Note: the PDK is modified. The flow below ran on ASAP7 with modified .lib files, in which the cells' delays, pin capacitances and power were randomly rescaled. The results are therefore not those of the original ASAP7. The other PDK files (.lef, .gds, wire RC) are unchanged.

===== src/rtl/seg7_cmd_ctrl_if.sv =====
// UART-side byte stream for the 7-segment command controller.
// master = UART/host side, slave = controller side.
interface seg7_cmd_ctrl_if;
    logic [7:0] rx_data;
    logic       rx_valid;
    logic [7:0] tx_data;
    logic       tx_valid;
    logic       tx_ready;

    modport master (output rx_data, rx_valid, tx_ready, input tx_data, tx_valid);
    modport slave  (input rx_data, rx_valid, tx_ready, output tx_data, tx_valid);
endinterface


===== src/rtl/seg7_cmd_ctrl.sv =====
// ASCII command parser driving a 4-digit multiplexed 7-segment display.
// Commands: "Dhhhh\n" sets the digits, "Bh\n" sets brightness, "C\n" clears.
// Each command is acknowledged with 'K' (accepted) or 'E' (rejected).
module seg7_cmd_ctrl #(
    parameter int SCAN_DIV    = 7500,
    parameter int TIMEOUT_CYC = 3000000
) (
    input  logic               i_clk,
    input  logic               i_reset,
    seg7_cmd_ctrl_if.slave     bus,
    output logic [6:0]         o_seg,
    output logic [3:0]         o_an,
    output logic               o_busy,
    output logic               o_err
);
    localparam int SW = (SCAN_DIV > 1)    ? $clog2(SCAN_DIV)    : 1;
    localparam int TW = (TIMEOUT_CYC > 1) ? $clog2(TIMEOUT_CYC) : 1;

    localparam logic [7:0] CH_D  = 8'h44;
    localparam logic [7:0] CH_B  = 8'h42;
    localparam logic [7:0] CH_C  = 8'h43;
    localparam logic [7:0] CH_K  = 8'h4B;
    localparam logic [7:0] CH_E  = 8'h45;
    localparam logic [7:0] CH_LF = 8'h0A;
    localparam logic [7:0] CH_CR = 8'h0D;

    typedef enum logic [1:0] {S_IDLE, S_GET_HEX, S_GET_LF, S_SEND} state_t;

    state_t          r_state, w_state_nx;
    logic [7:0]      r_cmd;
    logic [2:0]      r_left;
    logic [15:0]     r_stage;
    logic [TW-1:0]   r_tmo;
    logic [7:0]      r_tx_data;
    logic            r_err;
    logic [15:0]     r_disp;
    logic [3:0]      r_bright;
    logic [SW-1:0]   r_scan;
    logic [1:0]      r_dig;
    logic [3:0]      r_pwm;
    logic [6:0]      r_seg;
    logic [3:0]      r_an;

    logic            w_is_hex;
    logic [3:0]      w_nib;
    logic            w_tmo_hit;
    logic            w_send;
    logic [7:0]      w_ack;
    logic            w_tmo_clr;
    logic            w_start;
    logic [2:0]      w_need;
    logic            w_shift;
    logic            w_commit;
    logic            w_cmd_ld;
    logic [3:0]      w_sel_nib;
    logic [6:0]      w_seg_dec;

    assign w_tmo_hit   = (r_tmo == TW'(TIMEOUT_CYC - 1));
    assign bus.tx_valid = (r_state == S_SEND);
    assign bus.tx_data  = r_tx_data;
    assign o_busy       = (r_state != S_IDLE);
    assign o_err        = r_err;
    assign o_seg        = r_seg;
    assign o_an         = r_an;

    // Classify the incoming byte as a hex digit and extract its value.
    always_comb begin
        w_is_hex = 1'b1;
        w_nib    = 4'h0;
        if (bus.rx_data >= 8'h30 && bus.rx_data <= 8'h39)
            w_nib = bus.rx_data[3:0];
        else if ((bus.rx_data >= 8'h41 && bus.rx_data <= 8'h46) ||
                 (bus.rx_data >= 8'h61 && bus.rx_data <= 8'h66))
            w_nib = bus.rx_data[3:0] + 4'd9;
        else
            w_is_hex = 1'b0;
    end

    // Parser state register.
    always_ff @(posedge i_clk) begin
        if (i_reset) r_state <= S_IDLE;
        else         r_state <= w_state_nx;
    end

    // Parser next-state and datapath controls; any reply funnels into SEND.
    always_comb begin
        w_state_nx = r_state;
        w_send     = 1'b0;
        w_ack      = 8'h00;
        w_tmo_clr  = 1'b0;
        w_start    = 1'b0;
        w_need     = 3'd0;
        w_shift    = 1'b0;
        w_commit   = 1'b0;
        w_cmd_ld   = 1'b0;
        unique case (r_state)
            S_IDLE: begin
                if (bus.rx_valid) begin
                    w_cmd_ld = 1'b1;
                    if (bus.rx_data == CH_D) begin
                        w_state_nx = S_GET_HEX;
                        w_start    = 1'b1;
                        w_need     = 3'd4;
                        w_tmo_clr  = 1'b1;
                    end else if (bus.rx_data == CH_B) begin
                        w_state_nx = S_GET_HEX;
                        w_start    = 1'b1;
                        w_need     = 3'd1;
                        w_tmo_clr  = 1'b1;
                    end else if (bus.rx_data == CH_C) begin
                        w_state_nx = S_GET_LF;
                        w_tmo_clr  = 1'b1;
                    end else if (bus.rx_data != CH_LF && bus.rx_data != CH_CR) begin
                        w_send = 1'b1;
                        w_ack  = CH_E;
                    end
                end
            end
            S_GET_HEX: begin
                if (bus.rx_valid) begin
                    w_tmo_clr = 1'b1;
                    if (w_is_hex) begin
                        w_shift = 1'b1;
                        if (r_left == 3'd1) w_state_nx = S_GET_LF;
                    end else begin
                        w_send = 1'b1;
                        w_ack  = CH_E;
                    end
                end else if (w_tmo_hit) begin
                    w_send = 1'b1;
                    w_ack  = CH_E;
                end
            end
            S_GET_LF: begin
                if (bus.rx_valid) begin
                    w_tmo_clr = 1'b1;
                    w_send    = 1'b1;
                    if (bus.rx_data == CH_LF) begin
                        w_commit = 1'b1;
                        w_ack    = CH_K;
                    end else begin
                        w_ack    = CH_E;
                    end
                end else if (w_tmo_hit) begin
                    w_send = 1'b1;
                    w_ack  = CH_E;
                end
            end
            S_SEND: begin
                if (bus.tx_ready) w_state_nx = S_IDLE;
            end
            default: w_state_nx = S_IDLE;
        endcase
        if (w_send) w_state_nx = S_SEND;
    end

    // Command datapath: staging, timeout, reply byte and committed buffers.
    always_ff @(posedge i_clk) begin
        if (i_reset) begin
            r_cmd     <= 8'h00;
            r_left    <= 3'd0;
            r_stage   <= 16'h0000;
            r_tmo     <= '0;
            r_tx_data <= 8'h00;
            r_err     <= 1'b0;
            r_disp    <= 16'h0000;
            r_bright  <= 4'hF;
        end else begin
            if (w_cmd_ld) r_cmd <= bus.rx_data;
            if (w_start) begin
                r_stage <= 16'h0000;
                r_left  <= w_need;
            end else if (w_shift) begin
                r_stage <= {r_stage[11:0], w_nib};
                r_left  <= r_left - 3'd1;
            end
            // Only runs while waiting for more of a command.
            if (w_tmo_clr || (r_state != S_GET_HEX && r_state != S_GET_LF))
                r_tmo <= '0;
            else
                r_tmo <= r_tmo + TW'(1);
            if (w_send) r_tx_data <= w_ack;
            r_err <= w_send && (w_ack == CH_E);
            if (w_commit) begin
                if (r_cmd == CH_D)      r_disp   <= r_stage;
                else if (r_cmd == CH_B) r_bright <= r_stage[3:0];
                else if (r_cmd == CH_C) r_disp   <= 16'h0000;
            end
        end
    end

    assign w_sel_nib = r_disp[{r_dig, 2'b00} +: 4];

    // Hex digit to segment pattern {g,f,e,d,c,b,a}.
    always_comb begin
        w_seg_dec = 7'h00;
        case (w_sel_nib)
            4'h0: w_seg_dec = 7'h3F;
            4'h1: w_seg_dec = 7'h06;
            4'h2: w_seg_dec = 7'h5B;
            4'h3: w_seg_dec = 7'h4F;
            4'h4: w_seg_dec = 7'h66;
            4'h5: w_seg_dec = 7'h6D;
            4'h6: w_seg_dec = 7'h7D;
            4'h7: w_seg_dec = 7'h07;
            4'h8: w_seg_dec = 7'h7F;
            4'h9: w_seg_dec = 7'h6F;
            4'hA: w_seg_dec = 7'h77;
            4'hB: w_seg_dec = 7'h7C;
            4'hC: w_seg_dec = 7'h39;
            4'hD: w_seg_dec = 7'h5E;
            4'hE: w_seg_dec = 7'h79;
            default: w_seg_dec = 7'h71;
        endcase
    end

    // Digit scan, PWM and registered drive so seg/an switch together.
    always_ff @(posedge i_clk) begin
        if (i_reset) begin
            r_scan <= '0;
            r_dig  <= 2'd0;
            r_pwm  <= 4'd0;
            r_seg  <= 7'h00;
            r_an   <= 4'hF;
        end else begin
            if (r_scan == SW'(SCAN_DIV - 1)) begin
                r_scan <= '0;
                r_dig  <= r_dig + 2'd1;
            end else begin
                r_scan <= r_scan + SW'(1);
            end
            r_pwm <= r_pwm + 4'd1;
            r_seg <= w_seg_dec;
            r_an  <= (r_pwm < r_bright) ? ~(4'b0001 << r_dig) : 4'hF;
        end
    end
endmodule


===== src/flat_wrapper.sv =====
// flat-port wrapper written by rule: the top's interface ports become plain ports
module seg7_cmd_ctrl_flat 
#(
    parameter int SCAN_DIV    = 7500,
    parameter int TIMEOUT_CYC = 3000000
)
  (i_clk, i_reset, o_seg, o_an, o_busy, o_err, bus_rx_data, bus_rx_valid, bus_tx_ready, bus_tx_data, bus_tx_valid);
  seg7_cmd_ctrl_if bus_i ();
  input  logic i_clk;
  input  logic i_reset;
  output logic [6:0] o_seg;
  output logic [3:0] o_an;
  output logic o_busy;
  output logic o_err;
  input wire logic [$bits(bus_i.rx_data)-1:0] bus_rx_data;
  input wire logic [$bits(bus_i.rx_valid)-1:0] bus_rx_valid;
  input wire logic [$bits(bus_i.tx_ready)-1:0] bus_tx_ready;
  output wire logic [$bits(bus_i.tx_data)-1:0] bus_tx_data;
  output wire logic [$bits(bus_i.tx_valid)-1:0] bus_tx_valid;
  assign bus_i.rx_data = bus_rx_data;
  assign bus_i.rx_valid = bus_rx_valid;
  assign bus_i.tx_ready = bus_tx_ready;
  assign bus_tx_data = bus_i.tx_data;
  assign bus_tx_valid = bus_i.tx_valid;
  seg7_cmd_ctrl #(.SCAN_DIV(SCAN_DIV), .TIMEOUT_CYC(TIMEOUT_CYC)) u_core (.i_clk(i_clk), .i_reset(i_reset), .bus(bus_i), .o_seg(o_seg), .o_an(o_an), .o_busy(o_busy), .o_err(o_err));
endmodule

===== config.mk =====
export PLATFORM = asap7
export DESIGN_NAME = seg7_cmd_ctrl_flat
export DESIGN_NICKNAME = d
export VERILOG_FILES = /design/src/rtl/seg7_cmd_ctrl_if.sv /design/src/rtl/seg7_cmd_ctrl.sv /design/src/flat_wrapper.sv
export SDC_FILE = /design/constraint.sdc
export NUM_CORES = 1
export LEC_CHECK = 0
export ABC_AREA = 1
export BUFFER_PORTS_ARGS = -buffer_cell BUFx2_ASAP7_75t_R
export CORE_MARGIN = 1.2
export CORE_UTILIZATION = 45
export CORNER = WC
export DETAILED_ROUTE_END_ITERATION = 6
export PLACE_DENSITY = 0.78
export SYNTH_ARGS = -nofsm -noshare
export SYNTH_HDL_FRONTEND = slang
export SYNTH_SLANG_ARGS = --single-unit
export WC_NLDM_LIB_FILES = /design/modified/asap7sc7p5t_AO_RVT_SS_nldm_211120.lib /design/modified/asap7sc7p5t_INVBUF_RVT_SS_nldm_220122.lib /design/modified/asap7sc7p5t_OA_RVT_SS_nldm_211120.lib /design/modified/asap7sc7p5t_SIMPLE_RVT_SS_nldm_211120.lib /design/modified/asap7sc7p5t_SEQ_RVT_SS_nldm_220123.lib

===== constraint.sdc =====
# times in ps, capacitances in fF
create_clock -name i_clk -period 390 [get_ports i_clk]
set_clock_uncertainty 10 [all_clocks]
set_input_delay 39 -clock i_clk [delete_from_list [all_inputs] [get_ports i_clk]]
set_output_delay 39 -clock i_clk [all_outputs]
set_load 5 [all_outputs]

===== asap7_excerpts/config.mk =====
# From asap7/config.mk (excerpt)
# A value set with ?= is a default, which the design's own settings replace.
export DONT_USE_CELLS          = *x1p*_ASAP7* *xp*_ASAP7*
export DONT_USE_CELLS          += SDF* ICG*
export IO_PLACER_H             ?= M4
export IO_PLACER_V             ?= M5
export MIN_ROUTING_LAYER       ?= M2
export MIN_CLK_ROUTING_LAYER   ?= M4
export MAX_ROUTING_LAYER       ?= M7

===== asap7_excerpts/tech.lef =====
# From asap7/lef/asap7_tech_1x_201209.lef (excerpt)
LAYER M2
  TYPE ROUTING ;
  DIRECTION HORIZONTAL ;
  WIDTH 0.018 ;
  PITCH 0.045 0.036 ;
END M2
LAYER M3
  TYPE ROUTING ;
  DIRECTION VERTICAL ;
  PITCH 0.036 ;
  WIDTH 0.018 ;
END M3
LAYER M4
  TYPE ROUTING ;
  DIRECTION HORIZONTAL ;
  PITCH 0.048 ;
  WIDTH 0.024 ;
END M4
LAYER M5
  TYPE ROUTING ;
  DIRECTION VERTICAL ;
  PITCH 0.048 ;
  WIDTH 0.024 ;
END M5
LAYER M6
  TYPE ROUTING ;
  DIRECTION HORIZONTAL ;
  PITCH 0.064 ;
  WIDTH 0.032 ;
END M6
LAYER M7
  TYPE ROUTING ;
  DIRECTION VERTICAL ;
  PITCH 0.064 ;
  WIDTH 0.032 ;
  TYPE ROUTING ;
  DIRECTION VERTICAL ;
END M7
# From asap7/lef/asap7sc7p5t_28_R_1x_220121a.lef (excerpt)
SITE asap7sc7p5t
  CLASS CORE ;
  SIZE 0.054 BY 0.270 ;
END asap7sc7p5t

===== asap7_excerpts/setRC.tcl =====
# From asap7/setRC.tcl (excerpt)
# kohm/um and fF/um, for estimates until the routed wires are extracted.
set_layer_rc -layer M2 -resistance 4.62311E-02 -capacitance 1.84542E-01
set_layer_rc -layer M3 -resistance 3.63251E-02 -capacitance 1.53955E-01
set_layer_rc -layer M4 -resistance 2.03083E-02 -capacitance 1.89434E-01
set_layer_rc -layer M5 -resistance 1.93005E-02 -capacitance 1.71593E-01
set_layer_rc -layer M6 -resistance 1.18619E-02 -capacitance 1.76146E-01
set_layer_rc -layer M7 -resistance 1.25311E-02 -capacitance 1.47030E-01
set_wire_rc -signal -resistance 3.23151E-02 -capacitance 1.73323E-01
set_wire_rc -clock -resistance 5.13971E-02 -capacitance 1.44549E-01

===== asap7_excerpts/modified/cells.lib =====
/* Modified .lib (not the original ASAP7 values) */
/* An excerpt, not the whole library; the values are the modified ones that the flow read. Cells:
   for some kinds of gate, the type with the most instances after synthesis of run 1. Some cells of
   the worst setup path after layout of run 1 are included. Some of that path's arcs have their
   delay table, with only the index points near the path's slews and loads. Where several tables fit
   an arc's edges, the slowest sets its delay; tables that set no delay on this path are left out.
   The other tables are samples, cut to their first index points. All files have the units and
   conditions of the first. Other cells, attributes and tables are omitted. */
/* /design/modified/asap7sc7p5t_AO_RVT_SS_nldm_211120.lib (modified) */
library (asap7sc7p5t_AO_RVT_SS_nldm_211120) {
  delay_model : table_lookup;
  capacitive_load_unit (1,ff);
  leakage_power_unit : "1pW";
  time_unit : "1ps";
  voltage_unit : "1V";
  nom_voltage : 0.63;
  lu_table_template (delay_template_7x7_x1) {
    variable_1 : input_net_transition;
    variable_2 : total_output_net_capacitance;
  }
  cell (AO21x1_ASAP7_75t_R) {
    area : 0.08748;
    leakage_power () {
      value : 2042.33;
    }
    pin (Y) {
      direction : output;
      function : "(A1 * A2) + (B)";
      timing () {
        related_pin : "A1";
        timing_sense : positive_unate;
        timing_type : combinational;
        cell_rise (delay_template_7x7_x1) {
          index_1 ("5, 10, 20");
          index_2 ("0.72, 1.44, 2.88");
          values ( \
            "16.926, 20.5277, 27.1635", \
            "17.7921, 21.396, 28.0308", \
            "19.4674, 23.0477, 29.6848" \
          );
        }
      }
    }
    pin (A1) {
      direction : input;
      capacitance : 0.514506;
    }
    pin (A2) {
      direction : input;
      capacitance : 0.528252;
    }
    pin (B) {
      direction : input;
      capacitance : 0.529141;
    }
  }
}
/* /design/modified/asap7sc7p5t_INVBUF_RVT_SS_nldm_220122.lib (modified) */
library (asap7sc7p5t_INVBUF_RVT_SS_nldm_211120) {
  lu_table_template (delay_template_7x7_x1) {
    variable_1 : input_net_transition;
    variable_2 : total_output_net_capacitance;
  }
  power_lut_template (power_template_7x7_x1) {
    variable_1 : input_transition_time;
    variable_2 : total_output_net_capacitance;
  }
  cell (BUFx2_ASAP7_75t_R) {
    area : 0.0729;
    leakage_power () {
      value : 3432.34;
    }
    pin (Y) {
      direction : output;
      function : "A";
    }
    pin (A) {
      direction : input;
      capacitance : 0.47611;
    }
  }
  cell (BUFx3_ASAP7_75t_R) {
    area : 0.08748;
    pin (Y) {
      direction : output;
      function : "A";
      timing () {
        related_pin : "A";
        timing_sense : positive_unate;
        timing_type : combinational;
        cell_fall (delay_template_7x7_x1) {
          index_1 ("40, 80");
          index_2 ("1.44, 2.88, 5.76");
          values ( \
            "35.928, 39.1912, 44.6963", \
            "46.2049, 49.781, 55.5272" \
          );
        }
      }
    }
    pin (A) {
      direction : input;
      capacitance : 0.552445;
    }
  }
  cell (INVx1_ASAP7_75t_R) {
    area : 0.04374;
    leakage_power () {
      value : 982.95;
    }
    pin (Y) {
      direction : output;
      function : "!A";
      timing () {
        related_pin : "A";
        timing_sense : negative_unate;
        timing_type : combinational;
        cell_rise (delay_template_7x7_x1) {
          index_1 ("5, 10");
          index_2 ("0.72, 1.44");
          values ( \
            "7.84946, 11.5524", \
            "9.24735, 12.9758" \
          );
        }
      }
      internal_power () {
        related_pin : "A";
        rise_power (power_template_7x7_x1) {
          index_1 ("5, 10");
          index_2 ("0.72, 1.44");
          values ( \
            "0.136147, 0.138249", \
            "0.132255, 0.135251" \
          );
        }
      }
    }
    pin (A) {
      direction : input;
      capacitance : 0.503526;
    }
  }
}
/* /design/modified/asap7sc7p5t_OA_RVT_SS_nldm_211120.lib (modified) */
library (asap7sc7p5t_OA_RVT_SS_nldm_211120) {
  lu_table_template (delay_template_7x7_x1) {
    variable_1 : input_net_transition;
    variable_2 : total_output_net_capacitance;
  }
  cell (OA21x2_ASAP7_75t_R) {
    area : 0.10206;
    leakage_power () {
      value : 5715.11;
    }
    pin (Y) {
      direction : output;
      function : "(A1 * B) + (A2 * B)";
      timing () {
        related_pin : "B";
        timing_sense : positive_unate;
        timing_type : combinational;
        when : "(A1 * !A2)";
        cell_rise (delay_template_7x7_x1) {
          index_1 ("20, 40, 80");
          index_2 ("1.44, 2.88, 5.76");
          values ( \
            "46.8665, 54.5723, 68.0502", \
            "53.4494, 61.1506, 74.6263", \
            "64.4273, 72.3531, 86.0772" \
          );
        }
      }
    }
    pin (A1) {
      direction : input;
      capacitance : 0.441184;
    }
    pin (A2) {
      direction : input;
      capacitance : 0.466915;
    }
    pin (B) {
      direction : input;
      capacitance : 0.457183;
    }
  }
}
/* /design/modified/asap7sc7p5t_SIMPLE_RVT_SS_nldm_211120.lib (modified) */
library (asap7sc7p5t_SIMPLE_RVT_SS_nldm_211120) {
  lu_table_template (delay_template_7x7_x1) {
    variable_1 : input_net_transition;
    variable_2 : total_output_net_capacitance;
  }
  power_lut_template (power_template_7x7_x1) {
    variable_1 : input_transition_time;
    variable_2 : total_output_net_capacitance;
  }
  cell (AND3x1_ASAP7_75t_R) {
    area : 0.08748;
    leakage_power () {
      value : 3151.3;
    }
    pin (Y) {
      direction : output;
      function : "(A * B * C)";
      timing () {
        related_pin : "A";
        timing_sense : positive_unate;
        timing_type : combinational;
        cell_rise (delay_template_7x7_x1) {
          index_1 ("5, 10");
          index_2 ("0.72, 1.44");
          values ( \
            "27.1849, 32.1303", \
            "28.2111, 33.1272" \
          );
        }
      }
    }
    pin (A) {
      direction : input;
      capacitance : 0.488315;
    }
    pin (B) {
      direction : input;
      capacitance : 0.454908;
    }
    pin (C) {
      direction : input;
      capacitance : 0.454205;
    }
  }
  cell (NAND2x1_ASAP7_75t_R) {
    area : 0.08748;
    leakage_power () {
      value : 2478.36;
    }
    pin (Y) {
      direction : output;
      function : "(!A) + (!B)";
    }
    pin (A) {
      direction : input;
      capacitance : 0.73067;
    }
    pin (B) {
      direction : input;
      capacitance : 0.730311;
    }
  }
  cell (NAND3x1_ASAP7_75t_R) {
    area : 0.16038;
    pin (Y) {
      direction : output;
      function : "(!A) + (!B) + (!C)";
      timing () {
        related_pin : "A";
        timing_sense : negative_unate;
        timing_type : combinational;
        cell_rise (delay_template_7x7_x1) {
          index_1 ("20, 40");
          index_2 ("1.44, 2.88, 5.76");
          values ( \
            "24.7664, 34.6746, 53.9205", \
            "32.0025, 41.9172, 61.472" \
          );
        }
      }
    }
    pin (A) {
      direction : input;
      capacitance : 0.952187;
    }
    pin (B) {
      direction : input;
      capacitance : 0.925177;
    }
    pin (C) {
      direction : input;
      capacitance : 0.884231;
    }
  }
  cell (NOR2x1_ASAP7_75t_R) {
    area : 0.08748;
    leakage_power () {
      value : 1934.12;
    }
    pin (Y) {
      direction : output;
      function : "(!A * !B)";
      internal_power () {
        related_pin : "B";
        rise_power (power_template_7x7_x1) {
          index_1 ("5, 10");
          index_2 ("0.72, 1.44");
          values ( \
            "0.182644, 0.185302", \
            "0.177747, 0.180936" \
          );
        }
      }
    }
    pin (A) {
      direction : input;
      capacitance : 0.742762;
    }
    pin (B) {
      direction : input;
      capacitance : 0.754967;
    }
  }
  cell (NOR2x2_ASAP7_75t_R) {
    area : 0.1458;
    pin (Y) {
      direction : output;
      function : "(!A * !B)";
      timing () {
        related_pin : "A";
        timing_sense : negative_unate;
        timing_type : combinational;
        cell_fall (delay_template_7x7_x1) {
          index_1 ("10, 20, 40");
          index_2 ("1.44, 2.88");
          values ( \
            "15.539, 19.7469", \
            "19.7669, 23.9698", \
            "26.7714, 32.1674" \
          );
        }
      }
      timing () {
        related_pin : "B";
        timing_sense : negative_unate;
        timing_type : combinational;
        cell_rise (delay_template_7x7_x1) {
          index_1 ("10, 20, 40");
          index_2 ("1.44, 2.88, 5.76");
          values ( \
            "15.7019, 21.1867, 31.8356", \
            "19.013, 24.4875, 35.1331", \
            "23.6467, 30.8676, 42.3452" \
          );
        }
      }
    }
    pin (A) {
      direction : input;
      capacitance : 1.43;
    }
    pin (B) {
      direction : input;
      capacitance : 1.5225;
    }
  }
  cell (OR3x1_ASAP7_75t_R) {
    area : 0.08748;
    leakage_power () {
      value : 2487.6;
    }
    pin (Y) {
      direction : output;
      function : "(A) + (B) + (C)";
      timing () {
        related_pin : "C";
        timing_sense : positive_unate;
        timing_type : combinational;
        cell_fall (delay_template_7x7_x1) {
          index_1 ("10, 20");
          index_2 ("0.72, 1.44, 2.88");
          values ( \
            "50.9257, 57.2846, 67.6904", \
            "53.2333, 59.5824, 69.9651" \
          );
        }
      }
    }
    pin (A) {
      direction : input;
      capacitance : 0.439343;
    }
    pin (B) {
      direction : input;
      capacitance : 0.408722;
    }
    pin (C) {
      direction : input;
      capacitance : 0.409139;
    }
  }
  cell (TIELOx1_ASAP7_75t_R) {
    area : 0.04374;
    leakage_power () {
      value : 2.48472;
    }
    pin (L) {
      direction : output;
      function : "0";
    }
  }
  cell (XOR2x2_ASAP7_75t_R) {
    area : 0.16038;
    leakage_power () {
      value : 7636.35;
    }
    pin (Y) {
      direction : output;
      function : "(A * !B) + (!A * B)";
      timing () {
        related_pin : "A";
        timing_sense : positive_unate;
        timing_type : combinational;
        when : "!B";
        cell_rise (delay_template_7x7_x1) {
          index_1 ("5, 10");
          index_2 ("1.44, 2.88");
          values ( \
            "37.2561, 44.1423", \
            "38.8989, 45.7703" \
          );
        }
      }
    }
    pin (A) {
      direction : input;
      capacitance : 0.821837;
    }
    pin (B) {
      direction : input;
      capacitance : 0.874121;
    }
  }
}
/* /design/modified/asap7sc7p5t_SEQ_RVT_SS_nldm_220123.lib (modified) */
library (asap7sc7p5t_SEQ_RVT_SS_nldm_220123) {
  lu_table_template (delay_template_7x7) {
    variable_1 : input_net_transition;
    variable_2 : total_output_net_capacitance;
  }
  power_lut_template (passive_power_template_7x1) {
    variable_1 : input_transition_time;
  }
  cell (DFFHQNx1_ASAP7_75t_R) {
    area : 0.2916;
    leakage_power () {
      value : 4124.19;
    }
    pin (QN) {
      direction : output;
      function : "IQN";
      timing () {
        related_pin : "CLK";
        timing_sense : non_unate;
        timing_type : rising_edge;
        cell_fall (delay_template_7x7) {
          index_1 ("20, 40");
          index_2 ("1.44, 2.88, 5.76");
          values ( \
            "89.2932, 103.421, 123.998", \
            "96.667, 110.798, 131.379" \
          );
        }
      }
    }
    pin (CLK) {
      direction : input;
      capacitance : 0.352844;
      internal_power () {
        when : "(!D * !QN)";
        fall_power (passive_power_template_7x1) {
          index_1 ("5, 10");
          values ( \
            "0.451302, 0.449199" \
          );
        }
      }
    }
    pin (D) {
      direction : input;
      capacitance : 0.414534;
    }
    ff (IQN,IQNN) {
      clocked_on : "CLK";
      next_state : "!D";
    }
  }
}

(results with the modified .lib)
* Word level (Yosys, flattened, before mapping)
Memory sizes are Yosys's and may differ from the RTL's. A register that Yosys moved wholly into a read port is not among the register bits.
Index checks and enable logic that the tools add are counted.
** Storage, ports and cells
- Flip-flop bits (word level) :: 103
- Bits in latches :: 0
- Memory bits (writable) :: 0
- Memory bits (read-only) :: 112
- Output and inout port bits :: 22
- Logic and storage cells :: 139
- Memories :: 1
** Memories
- (no name shown) :: words 16, width 7, rd ports 1, clocked after Yosys merged registers in 1, write ports 0, RTL line seg7_cmd_ctrl.sv:197 : case (w_sel_nib)
** Operators by class
- Add/sub/neg operators :: 6
- Multipliers :: 0
- Div/mod/pow operators :: 0
- Magnitude comparators :: 7
- Eq/ne operators :: 25
- Shifts and indexed selects :: 2
- Mux-type cells :: 61
- Bitwise logic cells :: 3
- Reductions and logical operators :: 21
** Operators by type and width (number)
- equality test 8 x 7 -> 1 bit, second input constant :: 7
- two-way mux 16 bit :: 3
- two-way mux 8 bit :: 6
- two-way mux 1 bit :: 28
- case mux 8 bit (3 select lines) :: 1
- adder 22 x 1 -> 22 bit, second input constant :: 1
- equality test 22 bit, second input constant :: 1
- two-way mux 7 bit :: 3
- two-way mux 2 bit :: 9
- >= comparator 8 x 7 -> 1 bit, second input constant :: 2
- less-or-equal comparator 8 x 7 -> 1 bit, second input constant :: 2
- inequality test 8 x 4 -> 1 bit, second input constant :: 2
- indexed part select 16 x 5 -> 4 bit :: 1
- two-way mux 3 bit :: 5
- adder 13 x 1 -> 13 bit, second input constant :: 1
- equality test 13 bit, second input constant :: 1
- two-way mux 4 bit :: 3
- OR reduction 2 bit :: 5
- inequality test 3 x 2 -> 1 bit, second input constant :: 3
- equality test 8 x 4 -> 1 bit, second input constant :: 1
- >= comparator 8 x 6 -> 1 bit, second input constant :: 1
- less-or-equal comparator 8 x 6 -> 1 bit, second input constant :: 1
- AND reduction 7 bit :: 1
- logical AND 1 bit :: 6
- other kinds (23) :: 31

* Logic depth before layout (Yosys ltp)
Gate-level depths: netlist of run 1.
- Word-level depth :: 10
- Depth in mapped cells :: 13
- Mapped depth without buffers :: 12

* Worst setup path after synthesis of run 1
No wires, ideal clock.
- Path kind :: reg2reg
- Start :: register u_core.r_dig[0]
- End :: register u_core.r_seg[4], in the netlist u_core.o_seg[4]
- Arrival :: 353.0 ps
- Data required time :: 347.8 ps
- Setup slack :: -5.2 ps
- Stages on the path, launching flop included :: 9
- Buffers on the path :: 0
- Cells stage by stage :: DFFHQNx1 INVx3 NOR2x2 AO22x1 INVx1 AND3x1 OA21x2 NOR2x2 NOR2x2
** On the way
- Word-level cells in the longest chain between the ends :: 1
** Ends and longest elaborated chain
- start: declaration :: RTL line seg7_cmd_ctrl.sv:39 : logic [1:0] r_dig;
- start signal: assignment :: RTL line seg7_cmd_ctrl.sv:228 : r_dig <= r_dig + 2'd1;
- indexed part select 16 x 5 -> 4 bit :: RTL line seg7_cmd_ctrl.sv:192 : assign w_sel_nib = r_disp[{r_dig, 2'b00} +: 4];
- end: declaration :: RTL line seg7_cmd_ctrl.sv:41 : logic [6:0] r_seg;
No other way between the ends.
A chain may end at the register's enable or synchronous reset.

* Worst setup path after layout of run 1
Ends and elaborated chain as after synthesis.

* The excerpt's cells in the synthesized netlist of run 1
** Instances and area
- INVx1 :: number 134, area of all instances 5.861 um^2
- DFFHQNx1 :: number 105, area of all instances 30.618 um^2
- NOR2x1 :: number 64, area of all instances 5.599 um^2
- AO21x1 :: number 63, area of all instances 5.511 um^2
- NAND2x1 :: number 46, area of all instances 4.024 um^2
- AND3x1 :: number 40, area of all instances 3.499 um^2
- OA21x2 :: number 25, area of all instances 2.552 um^2
- BUFx2 :: number 16, area of all instances 1.166 um^2
- NAND3x1 :: number 9, area of all instances 1.443 um^2
- OR3x1 :: number 9, area of all instances 0.787 um^2
- NOR2x2 :: number 8, area of all instances 1.166 um^2
- BUFx3 :: number 5, area of all instances 0.437 um^2
- XOR2x2 :: number 4, area of all instances 0.642 um^2
- TIELOx1 :: number 1, area of all instances 0.044 um^2
- other types (25) :: number 152, area of all instances 18.910 um^2
- all cells :: number 681, area of all instances 82.260 um^2

* Slew, load and delay along the final worst setup path of run 1
Extracted parasitics: loads include the wires, and delays are computed at the effective capacitance, not at the whole load.
** Launch
- Path kind :: reg2reg
- Launch clock arrival :: 91.2 ps
** Arc by arc
- DFFHQNx1 :: arc CLK to QN, edges rise to fall, input wire delay 0.0 ps, input transition 39.3 ps, fanout 5, load 4.31 fF, cell delay 120.5 ps, output arrival 211.7 ps
- BUFx3 :: arc A to Y, edges fall to fall, input wire delay 0.2 ps, input transition 76.7 ps, fanout 3, load 1.53 fF, cell delay 45.5 ps, output arrival 257.5 ps
- OR3x1 :: arc C to Y, edges fall to fall, input wire delay 0.1 ps, input transition 15.1 ps, fanout 1, load 1.05 fF, cell delay 55.0 ps, output arrival 312.7 ps
- NAND3x1 :: arc A to Y, edges fall to rise, input wire delay 0.1 ps, input transition 25.6 ps, fanout 3, load 2.55 fF, cell delay 34.2 ps, output arrival 347.0 ps
- OA21x2 :: arc B to Y, edges rise to rise, input wire delay 0.3 ps, input transition 55.7 ps, fanout 1, load 1.42 fF, cell delay 57.6 ps, output arrival 404.9 ps
- NOR2x2 :: arc A to Y, edges rise to fall, input wire delay 0.1 ps, input transition 26.0 ps, fanout 1, load 1.60 fF, cell delay 22.3 ps, output arrival 427.4 ps
- NOR2x2 :: arc B to Y, edges fall to rise, input wire delay 0.1 ps, input transition 21.1 ps, fanout 1, load 0.48 fF, cell delay 15.5 ps, output arrival 443.1 ps
** End of the path
- Arrival :: 443.1 ps
- Data required time :: 452.1 ps
- Setup slack :: 9.0 ps

(results with the modified .lib)
==> out/metrics.yaml, run 1 <==
run_status:
  status: "completed"
place:
  place_worst_setup_slack_ps: 2.53
  dp_hpwl_um: 944
  port_buffers: 30
  gp_congestion: 0.537
synthesis:
  yosys.area.top_type: "DFFHQNx1"
  synth.distinct_cells: 39
  ys_ff_latch: 105
  yosysWarningCount: 1
  synthCells: 681
  synth_ff_type: "DFFHQNx1"
  yosysSeqAreaShare_pct: 37.2
  async_reset_ff_share_pct: 0
  netlist.area_leader.share_pct: 37.2
  syn_area_sq_um: 82.3
  synth_area_per_cell_sq_um: 0.121
  synth.area.top_cells: "DFFHQNx1 37%, AOI21x1 8.4%, INVx1 7.1%"
timing:
  setup_slack_ps: 9.00
  rsz0062_at_grt: "true"
  worstMarginPinSlew_ps: 136
  setup_viol: 0
  hold_ws_ps: 4.15
  slew_headroom_pct: 57.5
  fin_crit_sh_pct: 97.7
  maxSlewViolCount: 0
  finalCriticalPeriod_ps: 381
  hold_viol: 0
  max_freq_mhz: 2620
setup_path:
  cp-start-kind: "register"
  required_ps: 452
  path_cells: "BUFx3 -> OR3x1 -> NAND3x1 -> OA21x2 -> NOR2x2 -> NOR2x2"
  cp_common_cell: "NOR2x2"
  cp-end-kind: "register"
  cp_data_arrival_time_ps: 443
  r2r_cells: 6
  cpMaxStageDelayCell: "DFFHQNx1"
  path_max_fanout: 5
  rrSetupSlack_ps: 9
  critPathMaxStageDelay_ps: 121
  crit_type: "reg2reg"
detailed_routing:
  antenna_left: 0
  wl_per_cell_um: 1.45
  vias: 5220
  via_per_inst: 6.21
  drc: 0
  drtPass1Iterations: 2
  drt_iter0_markers: 79
  routed_wl_um: 1210
floorplanning:
  die_y_um: 15.9
  design.core.area_sq_um: 178
  std_cell_rows: 49
  num_io_pins: 34
  dieArea_sq_um: 253
  initial_core_util_pct: 46.2
  fp.dieW_um: 15.9
final_layout:
  nFillCells: 910
  final_util_pct: 51.0
  antenna_cells: 0
  drive_gt1_share_pct: 23.6
  area_growth_pct: 10.2
  nets: 749
cts:
  numClockSinks: 105
  clk_pin_slew_ps: 39
  clock_latency_ps: 91
  htreeDepth: 3
  cts-buffers-inserted: 9
  cts_root_buf: "BUFx4"
  clockBufferDepth: 2
  cts_tree: "done"
global_route:
  overflow: 0
  first_global_vias: 4907
  grt_pass1_wl_um: 2140
  grt_max_degree: 41
  grtUsageTotal_pct: 6.28
min_path:
  hold_depth: 5
  hold_path.class: "in2reg"
pwr:
  ir_drop_mv: 1.78
  p_per_area_nw_per_um2: 6630
  p_total_w: 0.000601
  p_leak_nw: 1800
job:
  max-cap-violations: 0
==> per-stage QoR <==
step / setup TNS, ps / cell area [sq um] / instances
floorplan: -0.425 / 82.4 / 683
global placement: 0 / 87.4 / 813
detailed placement: 0 / 87.4 / 813
CTS: 0 / 90.0 / 836
global route: -8.71 / 90.6 / 840
finish: 0 / 90.6 / 840
==> layout make-up <==
| cell class | count | area [sq um] | share of cell area (%) |
|---|---|---|---|
| multi-input cells | 408 | 42.9 | 47.3 |
| inverters | 140 | 6.33 | 6.98 |
| repair buffers | 70 | 5.82 | 6.42 |
| clock buffers | 14 | 1.85 | 2.04 |
| tie cells | 3 | 0.131 | 0.145 |
| clock inverters | 2 | 0.175 | 0.193 |
| well taps | 98 | 2.86 | 3.15 |
| flip-flops and latches | 105 | 30.6 | 33.8 |
==> critical path: cells and delay by family, from the launching register on <==
family | cells | cell delay, ps
compound gates | 1 | 58
buf+inv | 1 | 46
flops | 1 | 121
simple gates | 4 | 127
==> per-layer routing <==
metal  global-route usage, %  up-vias  wire length [um]
M1                         -     2296                 -
M2                      15.2     2764               548
M3                      12.0      130               577
M4                      1.19       30                55
M5                      2.13        0                32
M6                         0        0                 0
M7                         0        -                 0
==> power breakdown <==
group | leakage (nW) | switching (W) | internal [W]
logic | 1370 | 0.0000847 | 0.0000753
clock network | 64.4 | 0.0000690 | 0.0000885
registers | 366 | 0.00000819 | 0.000274
total | 1800 | 0.000162 | 0.000438
==> synth_stat cells, types with 2 or more instances <==
library cell,n
AOI21x1,59
AND3x1,40
AOI211x1,16
NOR2x1,64
AND3x2,2
DFFHQNx1,105
INVx1,134
NAND3x1,9
NOR2x2,8
AND4x1,5
AO32x1,2
AND5x1,3
AOI221x1,4
AOI22x1,2
BUFx6f,4
OA21x2,25
AND2x2,27
OAI21x1,4
AND2x4,2
BUFx2,16
OR3x1,9
XOR2x2,4
BUFx12f,2
INVx2,4
AO31x2,2
BUFx3,5
AO21x1,63
AO22x1,5
NAND2x1,46
==> registers in the layout, summed over array words and instances (netlist names), 7 cells and up <==
name / flops
u_core.o_seg: 7
u_core.r_cmd: 8
u_core.r_disp: 16
u_core.r_scan: 13
u_core.r_stage: 16
u_core.r_tmo: 22
==> cells by family after synthesis <==
kind of cell	Yosys count	share of synthesized area [%]
AND/OR/NAND/NOR	220	25.6
buffers and inverters	167	10.9
XOR/XNOR	4	0.780
flip-flops	105	37.2
other	1	0.0532
AO/OA/AOI/OAI	184	25.5
==> timing repair <==
| item | 4_1_cts | 5_1_grt |
|---|---|---|
| endpoints found under the hold margin | 6 | 1 |
| pin swaps | 0 | 10 |
| setup buffers | 1 | 3 |
| setup endpoints to repair | 1 | 12 |
| resized for setup | 0 | 13 |
| hold buffers | 6 | 1 |
==> path summary, 6_finish.rpt <==
| kind | start | to |
|---|---|---|
| setup / recovery | u_core.r_dig[0] | u_core.o_seg[4] |
| hold / removal | bus_rx_data[7] | u_core.r_cmd[7] |
| setup reg to reg | u_core.r_dig[0] | u_core.o_seg[4] |
| hold reg to reg | u_core.r_stage[7] | u_core.r_stage[11] |
==> cells in the final DEF, fill, tap and decap left out, drive strengths merged <==
master and n:
AND2 29, AND3 42, AND4 6, AND5 3
AO21 63, AO22 5, AO221 1, AO31 2
AO32 2, AOI21 59, AOI211 16, AOI22 2
AOI221 4, BUF 84, DFFHQN 105, INV 142
NAND2 47, NAND3 10, NOR2 72, NOR3 1
OA21 25, OA211 1, OAI21 4, OR3 9
OR4 1, TIELO 3, XOR2 4
Power figures use the tool's default switching activity.
==> run 2: changes to the inputs <==
--- a/config.mk
+++ b/config.mk
@@ -12,6 +12,7 @@
 export CORNER = WC
 export DETAILED_ROUTE_END_ITERATION = 6
 export PLACE_DENSITY = 0.78
+export SETUP_SLACK_MARGIN = 30.0
 export SYNTH_ARGS = -nofsm -noshare
 export SYNTH_HDL_FRONTEND = slang
 export SYNTH_SLANG_ARGS = --single-unit
(results with the modified .lib)
==> out/metrics.yaml, run 2 (synthesis results as in run 1) <==
run_status:
  status: "completed"  # unchanged
place:
  dp_hpwl_um: 985  # was 944 um
  dp_cells: 813  # unchanged
  gp_congestion: 0.545  # was 0.537
  place_worst_setup_slack_ps: 8.11  # was 2.53 ps
  port_buffers: 30  # unchanged
detailed_routing:
  vias: 5446  # was 5220
  wl_per_cell_um: 1.53  # was 1.45 um
  antenna_left: 0  # unchanged
  routed_wl_um: 1330  # was 1210 um
  drtPass1Iterations: 3  # was 2
  via_per_inst: 6.28  # was 6.21
  drt_iter0_markers: 78  # was 79
  drc: 0  # unchanged
final_layout:
  area_growth_pct: 14.8  # was 10.2%
  top_register: "u_core.r_tmo"  # unchanged
  drive_gt1_share_pct: 28.9  # was 23.6%
  final_util_pct: 53.1  # was 51.0%
  layout_commonest_cell: "INVx1"  # unchanged
  nets: 776  # was 749
  antenna_cells: 0  # unchanged
  layout_common_cells: "124 x INVx1, 105 x DFFHQNx1, 63 x AO21x1, 59 x NOR2x1, 59 x AOI21x1"  # was 130 x INVx1, 105 x DFFHQNx1, 63 x AO21x1, 62 x NOR2x1, 59 x AOI21x1
  final_cell_count_no_fill: 867  # was 840
  nFillCells: 890  # was 910
  largest_reg_flops: 22  # unchanged
  reg.largest.list: "u_core.r_tmo: 22 flops, u_core.r_disp: 16 flops, u_core.r_stage: 16 flops"  # unchanged
cts:
  clock_latency_ps: 91  # about the same
  htreeDepth: 3  # unchanged
  cts-buffers-inserted: 9  # unchanged
  clk_pin_slew_ps: 39  # about the same
  cts_tree: "done"  # unchanged
  clockBufferDepth: 2  # unchanged
  cts_root_buf: "BUFx4"  # unchanged
  numClockSinks: 105  # unchanged
floorplanning:
  die_y_um: 15.9  # unchanged
  initial_core_util_pct: 46.2  # unchanged
  fp.dieW_um: 15.9  # unchanged
  std_cell_rows: 49  # unchanged
  design.core.area_sq_um: 178  # unchanged
  dieArea_sq_um: 253  # unchanged
  num_io_pins: 34  # unchanged
timing:
  setup_viol: 0  # unchanged
  fin_crit_sh_pct: 97.8  # was 97.7%
  hold_ws_ps: 6.44  # was 4.15 ps
  rsz0062_at_grt: "true"  # unchanged
  setup_slack_ps: 8.42  # was 9.00 ps
  worstMarginPinSlew_ps: 233  # was 136 ps
  slew_headroom_pct: 27.1  # was 57.5%
  finalSetupTns_ps: 0  # unchanged
  maxSlewViolCount: 0  # unchanged
  finalCriticalPeriod_ps: 382  # was 381 ps
  max_freq_mhz: 2620  # about the same
  hold_viol: 0  # unchanged
setup_path:
  rrSetupSlack_ps: 8  # was 9 ps
  r2r_cells: 6  # unchanged
  path_max_fanout: 8  # was 5
  crit_type: "reg2reg"  # unchanged
  cp-end-kind: "register"  # unchanged
  required_ps: 446  # was 452 ps
  reg2reg_to: "u_core.o_seg[4]"  # unchanged
  cp_data_arrival_time_ps: 438  # was 443 ps
  reg2reg_from: "u_core.r_dig[1]"  # was u_core.r_dig[0]
  cp-start-kind: "register"  # unchanged
min_path:
  hold_depth: 5  # unchanged
  whs_endpoint: "u_core.r_cmd[3]"  # was u_core.r_cmd[7]
  hp-start: "bus_rx_data[3]"  # was bus_rx_data[7]
  hold_path.class: "in2reg"  # unchanged
global_route:
  grt_max_degree: 41  # unchanged
  first_global_vias: 5013  # was 4907
  grtUsageTotal_pct: 6.46  # was 6.28%
  overflow: 0  # unchanged
  grt_pass1_wl_um: 2170  # was 2140 um
pwr:
  comb_power_share_pct: 31.9  # was 26.8%
  seqPwrFrac_pct: 46.6  # was 47.0%
  p_per_area_nw_per_um2: 6430  # was 6630 nW/um^2
  p_int_w: 0.000434  # was 0.000438 W
  p_clk_share_pct: 21.4  # was 26.2%
  switching_share_pct: 28.2  # was 26.9%
  switchingPower_w: 0.000171  # was 0.000162 W
  ir_drop_mv: 2.78  # was 1.78 mV
  p_leak_nw: 1970  # was 1800 nW
job:
  max-cap-violations: 0  # unchanged
-- run 2: final cells by class --
class / instances / area, sq um / share of cell area (%)
inverters: 140 / 6.47 / 6.86
clock buffers: 12 / 1.27 / 1.34
tie cells: 3 / 0.131 / 0.139
well taps: 98 / 2.86 / 3.03
multi-input cells: 409 / 44.4 / 47.1
flip-flops and latches: 105 / 30.6 / 32.4
clock inverters: 4 / 0.321 / 0.340
repair buffers: 96 / 8.33 / 8.82
-- run 2: stage by stage --
| step | instance area (sq um) | total power [W] |
|---|---|---|
| 2_1_floorplan | 82.9 | 0.000424 |
| 3_3_place_gp | 87.9 | 0.000455 |
| 3_5_place_dp | 87.9 | 0.000456 |
| 4_1_cts | 91.6 | 0.000591 |
| 5_1_grt | 94.4 | 0.000626 |
| 6_report | 94.4 | 0.000607 |
-- run 2: power groups by stage --
stage / Sequential [W] / Combinational, W / Clock [W]
5_1_grt: 0.000284 / 0.000204 / 0.000139
2_1_floorplan: 0.000295 / 0.000129 / 0
3_3_place_gp: 0.000294 / 0.000161 / 0
4_1_cts: 0.000283 / 0.000176 / 0.000132
6_report: 0.000283 / 0.000194 / 0.000130
3_5_place_dp: 0.000295 / 0.000161 / 0
-- run 2: how the worst max path moves through the flow --
stage / startpoint / to / slack (ps) / depth (start not counted)
2_1_floorplan: u_core.r_dig[0] / u_core.o_seg[4] / 6 / 7
3_3_place_gp: u_core.r_dig[0] / u_core.o_seg[4] / 14 / 7
3_5_place_dp: u_core.r_dig[0] / u_core.o_seg[4] / 8 / 8
4_1_cts: u_core.r_dig[0] / u_core.o_seg[4] / 13 / 7
5_1_grt: u_core.r_dig[1] / u_core.o_seg[4] / 0.2 / 6
6_report: u_core.r_dig[1] / u_core.o_seg[4] / 8 / 6
-- run 2: metal layers --
layer	global-route usage (%)	wire [um]
M2	15.4	572
M3	12.4	642
M4	1.67	75
M5	2.11	35
M6	0	0
M7	0	0
-- run 2: worst max-delay path, cell delays in order, from the launching register on --
cell	delay, ps
DFFHQNx1	122
INVx2	31
OR3x1	72
NAND3x2	33
OA21x2	51
NOR2x2	22
NOR2x2	15
-- run 2: repair_timing --
action	4_1_cts	5_1_grt
setup endpoints to repair	53	54
endpoints found under the hold margin	9	0
gates resized for setup	15	24
setup buffers	12	16
cloned	0	2
pin swaps	8	19
hold buffers	8	0
==> run 3: changes to the inputs <==
--- a/config.mk
+++ b/config.mk
@@ -11,7 +11,7 @@
 export CORE_UTILIZATION = 45
 export CORNER = WC
 export DETAILED_ROUTE_END_ITERATION = 6
-export PLACE_DENSITY = 0.78
+export PLACE_DENSITY = 0.76
 export SETUP_SLACK_MARGIN = 30.0
 export SYNTH_ARGS = -nofsm -noshare
 export SYNTH_HDL_FRONTEND = slang
==> constraint.sdc (replaced) <==
# times in ps, capacitances in fF
create_clock -name i_clk -period 370 [get_ports i_clk]
set_clock_uncertainty 10 [all_clocks]
set_input_delay 37 -clock i_clk [delete_from_list [all_inputs] [get_ports i_clk]]
set_output_delay 37 -clock i_clk [all_outputs]
set_load 5 [all_outputs]
(results with the modified .lib)
==> out/metrics.yaml, run 3 (synthesis results as in run 1) <==
floorplanning:
  fp.dieW_um: 15.9  # unchanged
  num_io_pins: 34  # unchanged
  design.core.area_sq_um: 178  # unchanged
  std_cell_rows: 49  # unchanged
  dieArea_sq_um: 253  # unchanged
  initial_core_util_pct: 46.2  # unchanged
  die_y_um: 15.9  # unchanged
timing:
  finalSetupTns_ps: 0  # unchanged
  slew_headroom_pct: 43.5  # was 27.1%
  hold_ws_ps: 6.56  # was 6.44 ps
  hold_viol: 0  # unchanged
  rsz0062_at_grt: "true"  # unchanged
  finalCriticalPeriod_ps: 368  # was 382 ps
  fin_crit_sh_pct: 99.4  # was 97.8%
  maxSlewViolCount: 0  # unchanged
  worstMarginPinSlew_ps: 181  # was 233 ps
  setup_viol: 0  # unchanged
  max_freq_mhz: 2720  # was 2620 MHz
job:
  max-cap-violations: 0  # unchanged
setup_path:
  setup.worst_path.start: "u_core.r_dig[1]"  # unchanged
  cp-end-kind: "register"  # unchanged
  reg2reg_from: "u_core.r_dig[1]"  # unchanged
  critPathMaxStageDelay_ps: 116  # was 122 ps
  required_ps: 432  # was 446 ps
  path_cells: "INVx2 -> OR3x1 -> NAND3x1 -> OA21x2 -> NOR2x2 -> NOR2x2"  # was INVx2 -> OR3x1 -> NAND3x2 -> OA21x2 -> NOR2x2 -> NOR2x2
  cpMaxStageDelayCell: "DFFHQNx1"  # unchanged
  reg2reg_to: "u_core.o_seg[4]"  # unchanged
  cp_common_cell: "NOR2x2"  # unchanged
  path_max_fanout: 8  # unchanged
  r2r_cells: 6  # unchanged
  cp-start-kind: "register"  # unchanged
  crit_end: "u_core.o_seg[4]"  # unchanged
  crit_type: "reg2reg"  # unchanged
  cp_data_arrival_time_ps: 429  # was 438 ps
  rrSetupSlack_ps: 2  # was 8 ps
global_route:
  use_m3_pct: 14.3  # was 12.4%
  first_global_vias: 5301  # was 5013
  grt_pass1_wl_um: 2360  # was 2170 um
  m2_usage_pct: 16.1  # was 15.4%
  grtUsageTotal_pct: 7.07  # was 6.46%
  grt_max_degree: 33  # was 41
  use_m4_pct: 1.76  # was 1.67%
  grt_busiest_layer: "M2"  # unchanged
  overflow: 0  # unchanged
detailed_routing:
  wl_per_cell_um: 1.63  # was 1.53 um
  drc: 0  # unchanged
  vias: 5642  # was 5446
  drt_iter0_markers: 146  # was 78
  via_per_inst: 6.38  # was 6.28
  drtPass1Iterations: 4  # was 3
  antenna_left: 0  # unchanged
  routed_wl_um: 1440  # was 1330 um
final_layout:
  layout_common_cells: "122 x INVx1, 105 x DFFHQNx1, 63 x AO21x1, 59 x AOI21x1, 55 x NOR2x1"  # was 124 x INVx1, 105 x DFFHQNx1, 63 x AO21x1, 59 x NOR2x1, 59 x AOI21x1
  top_register: "u_core.r_tmo"  # unchanged
  largest_reg_flops: 22  # unchanged
  nets: 793  # was 776
  area_growth_pct: 21.2  # was 14.8%
  layout_commonest_cell: "INVx1"  # unchanged
  antenna_cells: 0  # unchanged
  reg.largest.list: "u_core.r_tmo: 22 flops, u_core.r_disp: 16 flops, u_core.r_stage: 16 flops"  # unchanged
  drive_gt1_share_pct: 33.6  # was 28.9%
cts:
  numClockSinks: 105  # unchanged
  cts-buffers-inserted: 9  # unchanged
  cts_root_buf: "BUFx4"  # unchanged
  clock_latency_ps: 92  # was 91 ps
  clockBufferDepth: 2  # unchanged
  cts_tree: "done"  # unchanged
  clk_pin_slew_ps: 38  # was 39 ps
  htreeDepth: 3  # unchanged
run_status:
  status: "completed"  # unchanged
pwr:
  seqPwrFrac_pct: 42.4  # was 46.6%
  ir_drop_mv: 2.58  # was 2.78 mV
  p_per_area_nw_per_um2: 7040  # was 6430 nW/um^2
  p_total_w: 0.000702  # was 0.000607 W
  comb_power_share_pct: 34.9  # was 31.9%
  switching_share_pct: 27.3  # was 28.2%
  switchingPower_w: 0.000192  # was 0.000171 W
  p_clk_share_pct: 22.7  # was 21.4%
  p_leak_nw: 2220  # was 1970 nW
  p_int_w: 0.000508  # was 0.000434 W
place:
  gp_congestion: 0.573  # was 0.545
  dp_hpwl_um: 1030  # was 985 um
  port_buffers: 30  # unchanged
min_path:
  hold_depth: 4  # was 5
  hold_path.class: "in2reg"  # unchanged
==> run 3: cell types whose count changed in the layout (fill, tap and decap cells not counted), sizes merged <==
cell / change
INV: +1
BUF: +16
==> run 3: worst min-delay path by stage <==
stage	start	end	slack, ps
floorplan	bus_rx_data[7]	u_core.r_cmd[7]	41
global placement	u_core.r_cmd[4]	u_core.r_cmd[4]	65
detailed placement	u_core.r_cmd[7]	u_core.r_cmd[7]	66
CTS	bus_rx_data[7]	u_core.r_cmd[7]	0.4
global route	bus_rx_data[3]	u_core.r_cmd[3]	3
finish	i_reset	u_core.r_state[0]	7
==> run 3: per-stage QoR <==
step           area, sq um  utilization, %  std cells  setup WS, ps
2_1_floorplan         83.5               -        683         -13.7
3_3_place_gp          89.3            50.2        822         -14.0
5_1_grt               99.7            56.1        884         -9.83
6_report              99.7            56.1        884          2.27
4_1_cts               95.5            53.7        871          2.48
3_5_place_dp          89.3            50.2        822         -23.0
==> run 3: area by class of cell <==
cell class	count	area, sq um
fill	844	78.2
clock inverter	3	0.233
timing repair inverter	2	0.131
multi-input combinational	409	46.0
clock buffer	13	1.68
inverter	140	6.63
tie	3	0.131
tap	98	2.86
timing repair buffer	111	11.4
sequential	105	30.6
==> run 3: timing repair <==
item,CTS,global route
hold buffers,8,1
gates cloned,3,1
setup endpoints to repair,65,76
hold endpoints to repair,9,1
setup buffers,22,11
pin swaps,16,33
resized for setup,41,57
==> run 3: metal layers <==
metal  wire, um  part of all wire, %
M6            0                    0
M3          732                   51
M2          578                   40
M7            0                    0
M4           97                  6.7
M5           33                  2.3
==> run 3: worst max-delay path: cells and delay by family (launching register included) <==
family	cells	cell delay, ps
AO/OA/AOI/OAI	1	58
buffers and inverters	1	29
flip-flops	1	116
AND/OR/NAND/NOR	4	134
==> run 3: power groups by stage <==
stage               combinational (W)  sequential [W]  clock [W]
floorplan                    0.000139        0.000311          0
global placement             0.000179        0.000309          0
detailed placement           0.000182        0.000309          0
global route                 0.000256        0.000298   0.000168
CTS                          0.000218        0.000298   0.000161
finish                       0.000245        0.000298   0.000160
